The PDK used here is IHP SG13G2 with a modified .lib file: the timing, capacitance and power values were changed, while the .lef, .gds and wire RC files are unchanged. All results below are for the modified .lib, and differ from what the original PDK gives.

[src/rtl/int_arb.sv]
// int_arb: interrupt arbiter feeding the LC-3 interrupt controller's vector/priority inputs.
// Define INT_ARB_RR_EN for round-robin tie-breaking among equal priorities (default: lowest index wins).
module int_arb #(
    parameter int NUM_SRC = 4,
    parameter int SRC_W   = 2
) (
    input  logic               clk,
    input  logic               rst,
    input  logic [NUM_SRC-1:0] src_req,
    input  logic               cfg_wr_en,
    input  logic [SRC_W-1:0]   cfg_sel,
    input  logic [15:0]        bus,
    input  logic               int_ack,
    output logic               int_req,
    output logic [7:0]         int_vec,
    output logic [2:0]         int_priority,
    output logic [SRC_W-1:0]   int_src,
    output logic [NUM_SRC-1:0] pending
);

    typedef enum logic [1:0] {IDLE, ARB, PRESENT} state_t;

    state_t                    state_q, state_d;
    logic [NUM_SRC-1:0]        en_q, en_d;
    logic [NUM_SRC-1:0][2:0]   pri_q, pri_d;
    logic [NUM_SRC-1:0][7:0]   vec_q, vec_d;
    logic [NUM_SRC-1:0]        req_prev_q, req_prev_d;
    logic [NUM_SRC-1:0]        pending_q, pending_d;
    logic                      int_req_q, int_req_d;
    logic [7:0]                int_vec_q, int_vec_d;
    logic [2:0]                int_pri_q, int_pri_d;
    logic [SRC_W-1:0]          int_src_q, int_src_d;

    logic [NUM_SRC-1:0]        req_set, req_clr, eligible;
    logic                      any_elig, win_elig, higher_exists;
    logic [2:0]                best_pri;
    logic [7:0]                best_vec;
    logic [SRC_W-1:0]          best_idx;
    logic                      unused_bus;

    assign unused_bus = ^bus[14:11];

`ifdef INT_ARB_RR_EN
    logic [SRC_W-1:0]          rr_ptr_q, rr_ptr_d;
`endif

    always_comb begin
        en_d       = en_q;
        pri_d      = pri_q;
        vec_d      = vec_q;
        req_clr    = '0;
        req_set    = src_req & ~req_prev_q;
        req_prev_d = src_req;
        for (int i = 0; i < NUM_SRC; i++) begin
            if (cfg_wr_en && cfg_sel == SRC_W'(i)) begin
                en_d[i]  = bus[15];
                pri_d[i] = bus[10:8];
                vec_d[i] = bus[7:0];
                if (!bus[15])
                    req_clr[i] = 1'b1;
            end
            if (state_q == PRESENT && int_ack && int_src_q == SRC_W'(i))
                req_clr[i] = 1'b1;
        end
        // A fresh edge wins over any clear hitting the same bit this cycle.
        pending_d = (pending_q & ~req_clr) | req_set;
    end

    always_comb begin
        eligible      = '0;
        win_elig      = 1'b0;
        higher_exists = 1'b0;
        for (int i = 0; i < NUM_SRC; i++) begin
            eligible[i] = pending_q[i] && en_q[i] && (pri_q[i] != 3'd0);
            if (eligible[i] && int_src_q == SRC_W'(i))
                win_elig = 1'b1;
            if (eligible[i] && int_src_q != SRC_W'(i) && pri_q[i] > int_pri_q)
                higher_exists = 1'b1;
        end
        any_elig = |eligible;
    end

`ifdef INT_ARB_RR_EN
    always_comb begin
        int idx;
        idx      = 0;
        best_pri = 3'd0;
        best_vec = 8'h00;
        best_idx = '0;
        // Strict '>' means the first hit in search order (from the pointer) wins ties.
        for (int k = 0; k < NUM_SRC; k++) begin
            idx = int'(rr_ptr_q) + k;
            if (idx >= NUM_SRC)
                idx = idx - NUM_SRC;
            if (eligible[idx] && pri_q[idx] > best_pri) begin
                best_pri = pri_q[idx];
                best_vec = vec_q[idx];
                best_idx = SRC_W'(idx);
            end
        end
        rr_ptr_d = rr_ptr_q;
        if (state_q == PRESENT && int_ack)
            rr_ptr_d = (int_src_q == SRC_W'(NUM_SRC - 1)) ? '0 : int_src_q + 1'b1;
    end
`else
    always_comb begin
        best_pri = 3'd0;
        best_vec = 8'h00;
        best_idx = '0;
        for (int i = 0; i < NUM_SRC; i++) begin
            if (eligible[i] && pri_q[i] > best_pri) begin
                best_pri = pri_q[i];
                best_vec = vec_q[i];
                best_idx = SRC_W'(i);
            end
        end
    end
`endif

    always_comb begin
        state_d   = state_q;
        int_req_d = int_req_q;
        int_vec_d = int_vec_q;
        int_pri_d = int_pri_q;
        int_src_d = int_src_q;
        case (state_q)
            IDLE: begin
                int_req_d = 1'b0;
                int_pri_d = 3'd0;
                if (any_elig)
                    state_d = ARB;
            end
            ARB: begin
                if (any_elig) begin
                    state_d   = PRESENT;
                    int_req_d = 1'b1;
                    int_vec_d = best_vec;
                    int_pri_d = best_pri;
                    int_src_d = best_idx;
                end else begin
                    state_d   = IDLE;
                    int_req_d = 1'b0;
                    int_pri_d = 3'd0;
                end
            end
            PRESENT: begin
                // Ack is checked first so it always beats preemption.
                if (int_ack || !win_elig) begin
                    state_d   = IDLE;
                    int_req_d = 1'b0;
                    int_pri_d = 3'd0;
                end else if (higher_exists) begin
                    state_d   = ARB;
                    int_req_d = 1'b0;
                    int_pri_d = 3'd0;
                end
            end
            default: begin
                state_d   = IDLE;
                int_req_d = 1'b0;
                int_pri_d = 3'd0;
            end
        endcase
    end

    always_ff @(posedge clk or posedge rst) begin
        if (rst) begin
            state_q    <= IDLE;
            en_q       <= '0;
            pri_q      <= '0;
            vec_q      <= '0;
            req_prev_q <= '0;
            pending_q  <= '0;
            int_req_q  <= 1'b0;
            int_vec_q  <= 8'h00;
            int_pri_q  <= 3'd0;
            int_src_q  <= '0;
`ifdef INT_ARB_RR_EN
            rr_ptr_q   <= '0;
`endif
        end else begin
            state_q    <= state_d;
            en_q       <= en_d;
            pri_q      <= pri_d;
            vec_q      <= vec_d;
            req_prev_q <= req_prev_d;
            pending_q  <= pending_d;
            int_req_q  <= int_req_d;
            int_vec_q  <= int_vec_d;
            int_pri_q  <= int_pri_d;
            int_src_q  <= int_src_d;
`ifdef INT_ARB_RR_EN
            rr_ptr_q   <= rr_ptr_d;
`endif
        end
    end

    assign int_req      = int_req_q;
    assign int_vec      = int_vec_q;
    assign int_priority = int_pri_q;
    assign int_src      = int_src_q;
    assign pending      = pending_q;

endmodule

[config.mk]
export PLATFORM = ihp-sg13g2
export DESIGN_NAME = int_arb
export DESIGN_NICKNAME = d
export VERILOG_FILES = /design/src/rtl/int_arb.sv
export SDC_FILE = /design/constraint.sdc
export NUM_CORES = 1
export LEC_CHECK = 0
export BUFFER_PORTS_ARGS = -buffer_cell sg13g2_buf_1
export CAP_MARGIN = 20
export CELL_PAD_IN_SITES_DETAIL_PLACEMENT = 0
export CELL_PAD_IN_SITES_GLOBAL_PLACEMENT = 1
export CORE_MARGIN = 22
export CORE_UTILIZATION = 35
export CTS_CLUSTER_SIZE = 7
export DETAILED_ROUTE_END_ITERATION = 6
export LIB_FILES = /design/modified/sg13g2_stdcell_typ_1p20V_25C.lib
export PLACE_DENSITY = 0.61
export SYNTH_ARGS = -nofsm -noshare
export SYNTH_HDL_FRONTEND = slang
export SYNTH_SLANG_ARGS = --single-unit
[constraint.sdc]
create_clock -name clk -period 1.3 [get_ports clk]
set_input_delay 0.195 -clock clk [delete_from_list [all_inputs] [get_ports clk]]
set_output_delay 0.195 -clock clk [all_outputs]
set_load 0.005 [all_outputs]
[ihp-sg13g2_excerpts/config.mk]
# Some lines of ihp-sg13g2/config.mk
# The design's config.mk overrides what is set with ?=.
export DONT_USE_CELLS += \
sg13g2_lgcp_1 \
sg13g2_sighold \
sg13g2_slgcp_1 \
sg13g2_dfrbp_2
export CORE_MARGIN ?= 17.5
export PLACE_DENSITY ?= 0.65
export MIN_ROUTING_LAYER    ?= Metal2
export MAX_ROUTING_LAYER    ?= Metal5
[ihp-sg13g2_excerpts/tech.lef]
# Some lines of ihp-sg13g2/lef/sg13g2_tech.lef
LAYER Metal2
  TYPE ROUTING ;
  DIRECTION VERTICAL ;
  PITCH 0.48 ;
  WIDTH 0.20 ;
END Metal2
LAYER Metal3
  TYPE ROUTING ;
  DIRECTION HORIZONTAL ;
  PITCH 0.42 ;
  WIDTH 0.20 ;
END Metal3
LAYER Metal4
  TYPE ROUTING ;
  DIRECTION VERTICAL ;
  PITCH 0.48 ;
  WIDTH 0.20 ;
END Metal4
LAYER Metal5
  TYPE ROUTING ;
  DIRECTION HORIZONTAL ;
  PITCH 0.42 ;
  WIDTH 0.20 ;
END Metal5
# Some lines of ihp-sg13g2/lef/sg13g2_stdcell.lef
SITE CoreSite
  CLASS CORE ;
  SIZE 0.48 BY 3.78 ;
END CoreSite
[ihp-sg13g2_excerpts/setRC.tcl]
# Some lines of ihp-sg13g2/setRC.tcl
# kohm/um and pF/um, for estimates until the routed wires are extracted.
set_layer_rc -layer Metal2 -resistance 2.53519E-03 -capacitance 1.69121E-04
set_layer_rc -layer Metal3 -resistance 1.54329E-03 -capacitance 1.82832E-04
set_layer_rc -layer Metal4 -resistance 6.31424E-04 -capacitance 1.66454E-04
set_layer_rc -layer Metal5 -resistance 6.84051E-04 -capacitance 8.57431E-05
set_wire_rc -signal -resistance 2.07259E-03 -capacitance 1.73072E-04
set_wire_rc -clock -resistance 2.48603E-03 -capacitance 1.44812E-04
[ihp-sg13g2_excerpts/modified/cells.lib]
/* Modified .lib (not the original IHP SG13G2 values) */
/* Excerpt of the modified library that the flow read. Cells: for some kinds of gate, the type with
   the most total area after synthesis. It also covers part of the worst setup path after layout.
   Some of that path's arcs have their delay table, with only the index points near the path's slews
   and loads. Where several tables fit an arc's edges, the slowest sets its delay; tables that set
   no delay on this path are left out. The other tables are samples, cut to their first index
   points. Other cells, attributes and tables are omitted. */
/* /design/modified/sg13g2_stdcell_typ_1p20V_25C.lib (modified) */
library (sg13g2_stdcell_typ_1p20V_25C) {
  delay_model : table_lookup;
  capacitive_load_unit (1,pf);
  leakage_power_unit : "1pW";
  time_unit : "1ns";
  voltage_unit : "1V";
  input_threshold_pct_fall : 50;
  input_threshold_pct_rise : 50;
  nom_voltage : 1.2;
  output_threshold_pct_fall : 50;
  output_threshold_pct_rise : 50;
  slew_lower_threshold_pct_fall : 20;
  slew_lower_threshold_pct_rise : 20;
  slew_upper_threshold_pct_fall : 80;
  slew_upper_threshold_pct_rise : 80;
  power_lut_template (POWER_7x7ds1) {
    variable_1 : input_transition_time;
    variable_2 : total_output_net_capacitance;
  }
  lu_table_template (TIMING_DELAY_7x7ds1) {
    variable_1 : input_net_transition;
    variable_2 : total_output_net_capacitance;
  }
  power_lut_template (passive_POWER_7x1ds1) {
    variable_1 : input_transition_time;
  }
  cell (sg13g2_a21o_1) {
    area : 12.7008;
    cell_leakage_power : 243.776;
    pin (X) {
      direction : "output";
      function : "((A1*A2)+B1)";
      max_capacitance : 0.3;
    }
    pin (A1) {
      direction : "input";
      capacitance : 0.00192948;
    }
    pin (A2) {
      direction : "input";
      capacitance : 0.00199321;
    }
    pin (B1) {
      direction : "input";
      capacitance : 0.00186846;
    }
  }
  cell (sg13g2_a221oi_1) {
    area : 14.5152;
    pin (Y) {
      direction : "output";
      function : "!((A1*A2)+(B1*B2)+C1)";
      max_capacitance : 0.3;
      timing () {
        related_pin : "B2";
        timing_sense : negative_unate;
        timing_type : combinational;
        when : "(A1 * !A2 * B1 * !C1)";
        cell_fall (TIMING_DELAY_7x7ds1) {
          index_1 ("0.0186, 0.0966, 0.174");
          index_2 ("0.001, 0.0234");
          values ( \
            "0.029932, 0.0867342", \
            "0.0480041, 0.109272", \
            "0.060255, 0.128836" \
          );
        }
      }
    }
    pin (A1) {
      direction : "input";
      capacitance : 0.00210625;
    }
    pin (A2) {
      direction : "input";
      capacitance : 0.00213175;
    }
    pin (B1) {
      direction : "input";
      capacitance : 0.00207642;
    }
    pin (B2) {
      direction : "input";
      capacitance : 0.00214462;
    }
    pin (C1) {
      direction : "input";
      capacitance : 0.00202769;
    }
  }
  cell (sg13g2_and2_1) {
    area : 9.072;
    cell_leakage_power : 272.468;
    pin (X) {
      direction : "output";
      function : "(A*B)";
      max_capacitance : 0.3;
      timing () {
        related_pin : "A";
        timing_sense : positive_unate;
        timing_type : combinational;
        cell_rise (TIMING_DELAY_7x7ds1) {
          index_1 ("0.0186, 0.0966, 0.174");
          index_2 ("0.001, 0.0234, 0.039");
          values ( \
            "0.0623196, 0.126977, 0.168058", \
            "0.092578, 0.15815, 0.19916", \
            "0.112434, 0.178783, 0.220005" \
          );
        }
      }
    }
    pin (A) {
      direction : "input";
      capacitance : 0.00205947;
    }
    pin (B) {
      direction : "input";
      capacitance : 0.00205426;
    }
  }
  cell (sg13g2_buf_1) {
    area : 7.2576;
    cell_leakage_power : 185.333;
    pin (X) {
      direction : "output";
      function : "A";
      max_capacitance : 0.3;
    }
    pin (A) {
      direction : "input";
      capacitance : 0.00192388;
    }
  }
  cell (sg13g2_buf_2) {
    area : 9.072;
    pin (X) {
      direction : "output";
      function : "A";
      max_capacitance : 0.6;
      timing () {
        related_pin : "A";
        timing_sense : positive_unate;
        timing_type : combinational;
        cell_rise (TIMING_DELAY_7x7ds1) {
          index_1 ("0.0186, 0.0966");
          index_2 ("0.001, 0.0468, 0.078");
          values ( \
            "0.0342017, 0.0769832, 0.10368", \
            "0.0570401, 0.100481, 0.127148" \
          );
        }
      }
    }
    pin (A) {
      direction : "input";
      capacitance : 0.00222637;
    }
  }
  cell (sg13g2_dfrbpq_1) {
    area : 48.9888;
    cell_leakage_power : 796.405;
    pin (Q) {
      direction : "output";
      function : "IQ";
      max_capacitance : 0.3;
    }
    pin (CLK) {
      direction : "input";
      capacitance : 0.00238192;
      internal_power () {
        rise_power (passive_POWER_7x1ds1) {
          index_1 ("0.0186, 0.0966");
          values ( \
            "0.0121515, 0.0117266" \
          );
        }
      }
    }
    pin (D) {
      direction : "input";
      capacitance : 0.00122087;
    }
    pin (RESET_B) {
      direction : "input";
      capacitance : 0.00437453;
    }
    ff (IQ,IQN) {
      clear : "RESET_B'";
      clocked_on : "CLK";
      next_state : "D";
    }
  }
  cell (sg13g2_dfrbpq_2) {
    area : 50.8032;
    pin (Q) {
      direction : "output";
      function : "IQ";
      max_capacitance : 0.6;
      timing () {
        related_pin : "CLK";
        timing_sense : non_unate;
        timing_type : rising_edge;
        cell_rise (TIMING_DELAY_7x7ds1) {
          index_1 ("0.0186, 0.0966");
          index_2 ("0.001, 0.0468");
          values ( \
            "0.159105, 0.227283", \
            "0.194777, 0.262946" \
          );
        }
      }
    }
    pin (CLK) {
      direction : "input";
      capacitance : 0.00238999;
    }
    pin (D) {
      direction : "input";
      capacitance : 0.00122402;
    }
    pin (RESET_B) {
      direction : "input";
      capacitance : 0.00441242;
    }
    ff (IQ,IQN) {
      clear : "RESET_B'";
      clocked_on : "CLK";
      next_state : "D";
    }
  }
  cell (sg13g2_inv_1) {
    area : 5.4432;
    cell_leakage_power : 88.8345;
    pin (Y) {
      direction : "output";
      function : "!(A)";
      max_capacitance : 0.3;
      timing () {
        related_pin : "A";
        timing_sense : negative_unate;
        timing_type : combinational;
        cell_rise (TIMING_DELAY_7x7ds1) {
          index_1 ("0.0186, 0.0966, 0.174");
          index_2 ("0.001, 0.0234");
          values ( \
            "0.0117219, 0.0483912", \
            "0.022705, 0.072606", \
            "0.0281918, 0.0917871" \
          );
        }
      }
    }
    pin (A) {
      direction : "input";
      capacitance : 0.00203589;
    }
  }
  cell (sg13g2_mux2_1) {
    area : 18.144;
    cell_leakage_power : 436.02;
    pin (X) {
      direction : "output";
      function : "(!S*A0)+(S*A1)";
      max_capacitance : 0.3;
      timing () {
        related_pin : "S";
        timing_sense : negative_unate;
        timing_type : combinational;
        when : "(A0 * !A1)";
        cell_rise (TIMING_DELAY_7x7ds1) {
          index_1 ("0.0186, 0.0966");
          index_2 ("0.001, 0.0234");
          values ( \
            "0.0751153, 0.120123", \
            "0.0967609, 0.141836" \
          );
        }
      }
      internal_power () {
        related_pin : "S";
        rise_power (POWER_7x7ds1) {
          index_1 ("0.0186, 0.0966, 0.174");
          index_2 ("0.001, 0.0234, 0.039");
          values ( \
            "0.00789679, 0.00822791, 0.00825184", \
            "0.00781732, 0.00813166, 0.00818246", \
            "0.00779018, 0.00804292, 0.00809651" \
          );
        }
      }
    }
    pin (A0) {
      direction : "input";
      capacitance : 0.00214102;
    }
    pin (A1) {
      direction : "input";
      capacitance : 0.00222115;
    }
    pin (S) {
      direction : "input";
      capacitance : 0.00388874;
    }
  }
  cell (sg13g2_nand2_1) {
    area : 7.2576;
    cell_leakage_power : 99.9321;
    pin (Y) {
      direction : "output";
      function : "!(A*B)";
      max_capacitance : 0.3;
    }
    pin (A) {
      direction : "input";
      capacitance : 0.00210673;
    }
    pin (B) {
      direction : "input";
      capacitance : 0.00217403;
    }
  }
  cell (sg13g2_nand4_1) {
    area : 10.8864;
    pin (Y) {
      direction : "output";
      function : "!(A*B*C*D)";
      max_capacitance : 0.3;
      timing () {
        related_pin : "C";
        timing_sense : negative_unate;
        timing_type : combinational;
        cell_fall (TIMING_DELAY_7x7ds1) {
          index_1 ("0.0186, 0.0966");
          index_2 ("0.001, 0.0234");
          values ( \
            "0.0625599, 0.20312", \
            "0.0828236, 0.226811" \
          );
        }
      }
    }
    pin (A) {
      direction : "input";
      capacitance : 0.00209585;
    }
    pin (B) {
      direction : "input";
      capacitance : 0.00219755;
    }
    pin (C) {
      direction : "input";
      capacitance : 0.00221122;
    }
    pin (D) {
      direction : "input";
      capacitance : 0.00218952;
    }
  }
  cell (sg13g2_nor2_1) {
    area : 7.2576;
    cell_leakage_power : 97.0205;
    pin (Y) {
      direction : "output";
      function : "!(A+B)";
      max_capacitance : 0.3;
    }
    pin (A) {
      direction : "input";
      capacitance : 0.00261498;
    }
    pin (B) {
      direction : "input";
      capacitance : 0.00251039;
    }
  }
  cell (sg13g2_nor2b_2) {
    area : 12.7008;
    pin (Y) {
      direction : "output";
      function : "!(A+!B_N)";
      max_capacitance : 0.6;
      timing () {
        related_pin : "B_N";
        timing_sense : positive_unate;
        timing_type : combinational;
        cell_rise (TIMING_DELAY_7x7ds1) {
          index_1 ("0.0186, 0.0966");
          index_2 ("0.001, 0.0468");
          values ( \
            "0.0722727, 0.196863", \
            "0.107257, 0.231957" \
          );
        }
      }
    }
    pin (A) {
      direction : "input";
      capacitance : 0.00487762;
    }
    pin (B_N) {
      direction : "input";
      capacitance : 0.0023052;
    }
  }
  cell (sg13g2_o21ai_1) {
    area : 9.072;
    cell_leakage_power : 279.874;
    pin (Y) {
      direction : "output";
      function : "!((A1+A2)*B1)";
      max_capacitance : 0.3;
      timing () {
        related_pin : "A1";
        timing_sense : negative_unate;
        timing_type : combinational;
        cell_rise (TIMING_DELAY_7x7ds1) {
          index_1 ("0.0186, 0.0966");
          index_2 ("0.001, 0.0234, 0.039");
          values ( \
            "0.0427786, 0.143121, 0.21183", \
            "0.0610229, 0.16386, 0.23275" \
          );
        }
      }
      internal_power () {
        related_pin : "B1";
        rise_power (POWER_7x7ds1) {
          index_1 ("0.0186, 0.0966, 0.174");
          index_2 ("0.001, 0.0234, 0.039");
          values ( \
            "0.00184697, 0.00240706, 0.00239875", \
            "0.00167971, 0.00214965, 0.00219215", \
            "0.00184142, 0.00199189, 0.0021406" \
          );
        }
      }
    }
    pin (A1) {
      direction : "input";
      capacitance : 0.00350641;
    }
    pin (A2) {
      direction : "input";
      capacitance : 0.00347422;
    }
    pin (B1) {
      direction : "input";
      capacitance : 0.00333802;
    }
  }
  cell (sg13g2_or2_1) {
    area : 9.072;
    cell_leakage_power : 256.216;
    pin (X) {
      direction : "output";
      function : "(A+B)";
      max_capacitance : 0.3;
      timing () {
        related_pin : "A";
        timing_sense : positive_unate;
        timing_type : combinational;
        cell_rise (TIMING_DELAY_7x7ds1) {
          index_1 ("0.0186, 0.0966, 0.174");
          index_2 ("0.001, 0.0234, 0.039");
          values ( \
            "0.038893, 0.0844153, 0.114384", \
            "0.064536, 0.110419, 0.140425", \
            "0.0810729, 0.127556, 0.157533" \
          );
        }
      }
    }
    pin (A) {
      direction : "input";
      capacitance : 0.00237;
    }
    pin (B) {
      direction : "input";
      capacitance : 0.00220524;
    }
  }
}
The following results are with the modified .lib, not the original.
# [Word-level counts from Yosys, hierarchy flattened]
# Cells that the tools add are included.
[classes] mux=41 n_bitwise=5 n_reduce_logical=46 n_eq_ne=13 n_lt_le_gt_ge=8
[op_table] cell="logical AND 1 bit" n=33
[op_table] cell="2-to-1 mux 8 bit" n=4
[op_table] cell="greater-than comparator 3 bit" n=7
[op_table] cell="2-to-1 mux 1 bit" n=21
[op_table] cell="2-to-1 mux 3 bit" n=7
[op_table] cell="2-to-1 mux 2 bit" n=6
[op_table] cell="nonzero test 3 bit" n=4
[op_table] cell="== test 2 bit, second input constant" n=5
[op_table] cell="bitwise AND 4 bit" n=2
[op_table] cell="NOT 4 bit" n=2
[op_table] cell="== test 2 x 1 -> 1 bit, second input constant" n=3
[op_table] cell="zero test 2 bit" n=3
[op_table] cell="!= test 2 bit, second input constant" n=3
[op_table] cell="case mux 2 bit (3 select lines)" n=1
[op_table] cell="case mux 3 bit (2 select lines)" n=1
[op_table] cell="OR 4 bit" n=1
[op_table] cell="AND reduction 2 bit" n=2
[op_table] cell="OR reduction 4 bit" n=1
[op_table] cell="greater-than comparator 3 x 1 -> 1 bit, second input constant" n=1
[op_table] cell="!= test 3 x 2 -> 1 bit, second input constant" n=1
[op_table] cell="!= test 2 x 1 -> 1 bit, second input constant" n=1
[op_table] cell="case mux 1 bit (2 select lines)" n=1
[op_table] cell="nonzero test 2 bit" n=1
[op_table] cell="zero test 1 bit" n=1
[op_table] cell="logical OR 1 bit" n=1
[totals] elab_cells=132 output_inout_bits=18 inputBits=26 ff_bits=72

# [Longest topological paths before layout]
[logic_depth] word_depth=15 ltp_mapped=11 mapped_depth_nobuf=9

# [Worst setup path before layout]
# No wires, ideal clock.
[synth_timing] path_kind="reg-to-reg" startpoint="register pri_q[4] (netlist name)" endpoint="register int_vec_q[0], in the netlist int_vec[0]" slack_ns=0.245 n_path_buf=1 synth_period_minus_slack_ns=1.055 required_ns=1.190 arrival_time_ns=0.946 setup_time_ns=0.110 stages_incl_launch_ff=11 cell_sequence="dfrbpq_1 nor2b_2 or3_1 and2_2 o21ai_1 buf_2 a221oi_1 a221oi_1 nor2_2 mux2_1 a21o_1"
[synth_between] elab_chain_cells=10 elab_cells_between_ends=15 classes_between="order compare: 3; mux: 5; reduce/logical: 7"
[synth_lines] element="start, declared" line="25" rtl="logic [NUM_SRC-1:0][2:0] pri_q, pri_d;"
[synth_lines] element="start signal, assigned" line="184" rtl="pri_q <= pri_d;"
[synth_lines] element="parallel branches: the longest is 10 deep, another holds greater-than comparator 3 bit"
[synth_lines] element="end signal, assigned" line="189" rtl="int_vec_q <= int_vec_d;"
[synth_lines] element="end, declared" line="30" rtl="logic [7:0] int_vec_q, int_vec_d;"
# Several ways; the timed one is not identified.
# A chain may end at the register's enable or synchronous reset.

# [Worst setup path after layout]
[layout_timing] startpoint="register pri_q[4] (netlist name)" endpoint="register int_vec_q[3], in the netlist int_vec[3]"
# Same word-level chain as after synthesis.

# [The excerpt's cells in the synthesized netlist]
[synth_cell_usage] cell="dfrbpq_1" n=72 total_area_um2=3527.2
[synth_cell_usage] cell="mux2_1" n=47 total_area_um2=852.8
[synth_cell_usage] cell="o21ai_1" n=47 total_area_um2=426.4
[synth_cell_usage] cell="nand2_1" n=45 total_area_um2=326.6
[synth_cell_usage] cell="a21o_1" n=19 total_area_um2=241.3
[synth_cell_usage] cell="inv_1" n=25 total_area_um2=136.1
[synth_cell_usage] cell="nor2_1" n=16 total_area_um2=116.1
[synth_cell_usage] cell="a221oi_1" n=6 total_area_um2=87.1
[synth_cell_usage] cell="buf_1" n=11 total_area_um2=79.8
[synth_cell_usage] cell="and2_1" n=6 total_area_um2=54.4
[synth_cell_usage] cell="or2_1" n=5 total_area_um2=45.4
[synth_cell_usage] cell="buf_2" n=4 total_area_um2=36.3
[synth_cell_usage] cell="nor2b_2" n=2 total_area_um2=25.4
[synth_cell_usage] cell="nand4_1" n=1 total_area_um2=10.9
[synth_cell_usage] cell="other types (17)" n=85 total_area_um2=890.5
[synth_cell_usage] cell="total" n=391 total_area_um2=6856.3

# [Cell delays on the worst setup path of the routed design]
# With extracted wires. A load is pins plus wire; the timer also models wire resistance, so a delay can differ from the table's value at that load.
[layout_path_start] path_kind="reg-to-reg" launch_clk_at_ns=0.1527
[layout_arcs] cell="dfrbpq_2" pins="CLK -> Q" edge_in_out="rise -> rise" wire_delay_in_ns=0.0000 in_slew_ns=0.0139 load_pF=0.0204 cell_delay_ns=0.1857
[layout_arcs] cell="nor2b_2" pins="B_N -> Y" edge_in_out="rise -> rise" wire_delay_in_ns=0.0002 in_slew_ns=0.0508 load_pF=0.0078 cell_delay_ns=0.1052
[layout_arcs] cell="o21ai_1" pins="A1 -> Y" edge_in_out="rise -> fall" wire_delay_in_ns=0.0001 in_slew_ns=0.0492 load_pF=0.0076 cell_delay_ns=0.0549
[layout_arcs] cell="a21o_1" pins="A1 -> X" edge_in_out="fall -> fall" wire_delay_in_ns=0.0001 in_slew_ns=0.0409 load_pF=0.0132 cell_delay_ns=0.0812
[layout_arcs] cell="buf_1" pins="A -> X" edge_in_out="fall -> fall" wire_delay_in_ns=0.0001 in_slew_ns=0.0339 load_pF=0.0057 cell_delay_ns=0.0431
[layout_arcs] cell="mux2_1" pins="S -> X" edge_in_out="fall -> rise" wire_delay_in_ns=0.0001 in_slew_ns=0.0167 load_pF=0.0147 cell_delay_ns=0.1019
[layout_arcs] cell="nand4_1" pins="C -> Y" edge_in_out="rise -> fall" wire_delay_in_ns=0.0002 in_slew_ns=0.0478 load_pF=0.0035 cell_delay_ns=0.0861
[layout_arcs] cell="a221oi_1" pins="B2 -> Y" edge_in_out="fall -> rise" wire_delay_in_ns=0.0000 in_slew_ns=0.0669 load_pF=0.0048 cell_delay_ns=0.0955
[layout_arcs] cell="buf_2" pins="A -> X" edge_in_out="rise -> rise" wire_delay_in_ns=0.0001 in_slew_ns=0.0771 load_pF=0.0118 cell_delay_ns=0.0615
[layout_arcs] cell="a221oi_1" pins="B2 -> Y" edge_in_out="rise -> fall" wire_delay_in_ns=0.0002 in_slew_ns=0.0225 load_pF=0.0058 cell_delay_ns=0.0431
[layout_arcs] cell="buf_2" pins="A -> X" edge_in_out="fall -> fall" wire_delay_in_ns=0.0000 in_slew_ns=0.0508 load_pF=0.0115 cell_delay_ns=0.0550
[layout_arcs] cell="buf_1" pins="A -> X" edge_in_out="fall -> fall" wire_delay_in_ns=0.0002 in_slew_ns=0.0188 load_pF=0.0050 cell_delay_ns=0.0382
[layout_arcs] cell="buf_2" pins="A -> X" edge_in_out="fall -> fall" wire_delay_in_ns=0.0001 in_slew_ns=0.0153 load_pF=0.0474 cell_delay_ns=0.0731
[layout_arcs] cell="o21ai_1" pins="A1 -> Y" edge_in_out="fall -> rise" wire_delay_in_ns=0.0020 in_slew_ns=0.0499 load_pF=0.0031 cell_delay_ns=0.0595
[layout_arcs] cell="a21o_1" pins="B1 -> X" edge_in_out="rise -> rise" wire_delay_in_ns=0.0000 in_slew_ns=0.0438 load_pF=0.0042 cell_delay_ns=0.0440
[layout_path_end] arrival_time_ns=1.2838 required_ns=1.3436 slack_ns=0.0598

The following results are with the modified .lib, not the original.
==> results_dict.tcl <==
set metrics [dict create \
    synth_area_per_cell_um2 17.5 \
    hold_viol 0 \
    synth.most_common_cell "dfrbpq_1" \
    grt_busiest_layer "Metal2" \
    maxCapViolCount 0 \
    slowest_delay_ps 190 \
    p_int_w 0.00621 \
    rows 36 \
    period_needed_ps 1240 \
    htree_num_levels 4 \
    outcome "finished with violations" \
    worst-setup-path-type "flop to flop" \
    tritoncts "done" \
    synth_area_um2 6860 \
    gp_congestion 0.499 \
    diodes 0 \
    fmax_ghz 0.806 \
    synthCells 391 \
    critPathLaunch "pri_q[4]" \
    multi_input_comb_area_um2 3090 \
    io_pins 44 \
    drt_pass1_iterations 4 \
    grt_max_degree 17 \
    utilization_pct 43.4 \
    grt_overflow_total 0 \
    grt_use_total_pct 5.97 \
    routedLengthmetal2_um 7070 \
    synth_cell_types 31 \
    drt-total-wl_um 14200 \
    tapCellCount 0 \
    fp.dieH_um 184 \
    p_switching_w 0.00182 \
    numClockSinks 72 \
    slew_headroom_pct 90.7 \
    worst_slew_pin_slew_ps 232 \
    drc 0 \
    worstPathRequired_ps 1340 \
    cpMostUsedCell "buf_2" \
    min_from "src_req[1]" \
    hpwlAfterDp_um 10900 \
    fanout_violations 1 \
    synth_top_cell_by_area "dfrbpq_1" \
    num-fill-cells 1163 \
    setup.worst_path.start_class "flop" \
    vdd_drop_max_v 0.0174 \
    die_area_um2 33800 \
    fin_crit_sh_pct 95.4 \
    finalSetupViolations 0 \
    yosys_warnings 1 \
    wl_metal3_um 7030 \
    dr_wl_metal4_um 81 \
    core-area_um2 19000 \
    synthTopCellsByCount "dfrbpq_1, mux2_1, o21ai_1, nand2_1, inv_1" \
    cp-end-kind "flop" \
    clkLatencyLatePin_ps 150 \
    area.growth.synth_to_final_pct 20.3 \
    violations "fanout limit" \
    numCtsBuffers 17 \
    hold_class "input pin to flop" \
    finClkSkew_ps 2.81 \
    regArea_um2 3530 \
    io_buffer_count 39 \
    vias 3077 \
    final_nets 512 \
    r2r_start "pri_q[4]" \
    p_leak_nw 1040 \
    first_global_vias 3348 \
    ys.flop_type "dfrbpq_1" \
    slowest_stage "dfrbpq_2" \
    ys_top_cells_by_area "dfrbpq_1, mux2_1, o21ai_1, nand2_1, a21o_1" \
    start_util_pct 36.1 \
    seq_area_frac_synth_pct 51.4 \
    clkPwrFrac_pct 27.6 \
    crit_chain "nor2b_2 > o21ai_1 > a21o_1 > buf_1 > mux2_1 > nand4_1 > a221oi_1 > buf_2 > a221oi_1 > buf_2 > buf_1 > buf_2 > o21ai_1 > a21o_1" \
    wl_per_cell_um 28.8 \
    drive_above_1_share_pct 10.2 \
    power_frac_seq_pct 52.4 \
    clk_pin_slew_worst_paths_ps 10 \
    vias_per_cell 6.25 \
    final_antenna_net_count 0 \
    antenna_found_initial 0 \
    die-width_um 184 \
    dr.first_iter.drc_count 104 \
    dp_slack_ps -42.2 \
    ys_seq_elements 72 \
    path_max_fanout 7 \
    pwr_density_cell_nw_per_um2 974 \
    metal2_usage_pct 13.6 \
    cts-root-buf "buf_8" \
    fin_tns_setup_ps 0 \
    setup_slack_ps 59.8 \
    switching_share_pct 22.7 \
    yosys.area.top_type_share_pct 51.4 \
    use_metal4_pct 0 \
    arrival_ps 1280 \
    grt_first_pass_wirelength_um 22500 \
    cts_buffer_depth 2 \
    synth_nets 417 \
    pwr-share-comb_pct 19.9 \
    metal3_usage_pct 10.6 \
    report.final.slew_viol_count 0 \
]
[placed cells by master (no fill, tap or decap), types with 18 or more instances in the layout]
cell type	n
o21ai_1	47
mux2_1	47
a21oi_1	18
a21o_1	19
nand2_1	45
inv_1	25
nand3_1	18
dfrbpq_1	68
buf_1	87
[critical path, delay by kind of cell, from the launching register on]
family | cells | cell delay, ps
AOI/OAI and AO/OA | 6 | 370
buffers and inverters | 5 | 270
DFF | 1 | 190
muxes | 1 | 100
and+or+nand+nor | 2 | 200
[layer usage]
| metal | share of wire [%] | up-vias |
|---|---|---|
| Metal1 | - | 1624 |
| Metal4 | 0.57 | 2 |
| Metal3 | 50 | 21 |
| Metal5 | 0.049 | - |
| Metal2 | 50 | 1430 |
[cell families after synthesis]
| family | count (synthesis) | share of synthesized area [%] |
|---|---|---|
| buffers and inverters | 40 | 3.68 |
| DFF | 72 | 51.4 |
| and+or+nand+nor | 131 | 16.8 |
| muxes | 49 | 13.3 |
| AOI/OAI and AO/OA | 99 | 14.8 |
[power groups by stage]
stage / Combinational, W / Clock, W / Sequential (W)
2_1_floorplan: 0.00102 / 0 / 0.00417
4_1_cts: 0.00159 / 0.00225 / 0.00422
6_report: 0.00160 / 0.00222 / 0.00421
5_1_grt: 0.00181 / 0.00234 / 0.00427
3_3_place_gp: 0.00155 / 0 / 0.00422
3_5_place_dp: 0.00156 / 0 / 0.00423
[what timing repair did]
action                     in CTS  in global routing
setup endpoints to repair       8                 10
setup buffers                   2                  8
pin swaps                       1                  9
hold buffers                    0                  0
gates resized for setup         1                  7
[flip-flops by register name (all words and copies together) (netlist names)]
signal	count
int_priority	3
int_vec	8
state_q	2
int_req	1
int_src	2
vec_q	32
pending	4
req_prev_q	4
en_q	4
pri_q	12
[per-stage QoR]
stage | hold slack, ps | total power, W | std cells | cell area [µm²]
6_report | 108 | 0.00804 | 492 | 8250
5_1_grt | 91.8 | 0.00843 | 492 | 8250
4_1_cts | 97.4 | 0.00805 | 484 | 8170
3_5_place_dp | 236 | 0.00579 | 457 | 7330
3_3_place_gp | 234 | 0.00577 | 457 | 7330
2_1_floorplan | 225 | 0.00520 | 391 | 6860
[final timing paths]
kind                                       to  cells past startpoint  slack (ps)
max in group asynchronous           vec_q[25]                      5         740
worst min register to register      vec_q[14]                      2         240
worst max register to register     int_vec[3]                     14          60
min in group asynchronous            pri_q[3]                      3         290
worst max-delay path               int_vec[3]                     14          60
worst min-delay path            req_prev_q[1]                      1         110
[cell type report]
type	count	area share (%)
multi-input cells	279	37.4
flip-flops and latches	72	42.9
repair buffers	91	8.10
inverters	25	1.65
clock buffers	25	9.96
Power figures use the tool's default switching activity.
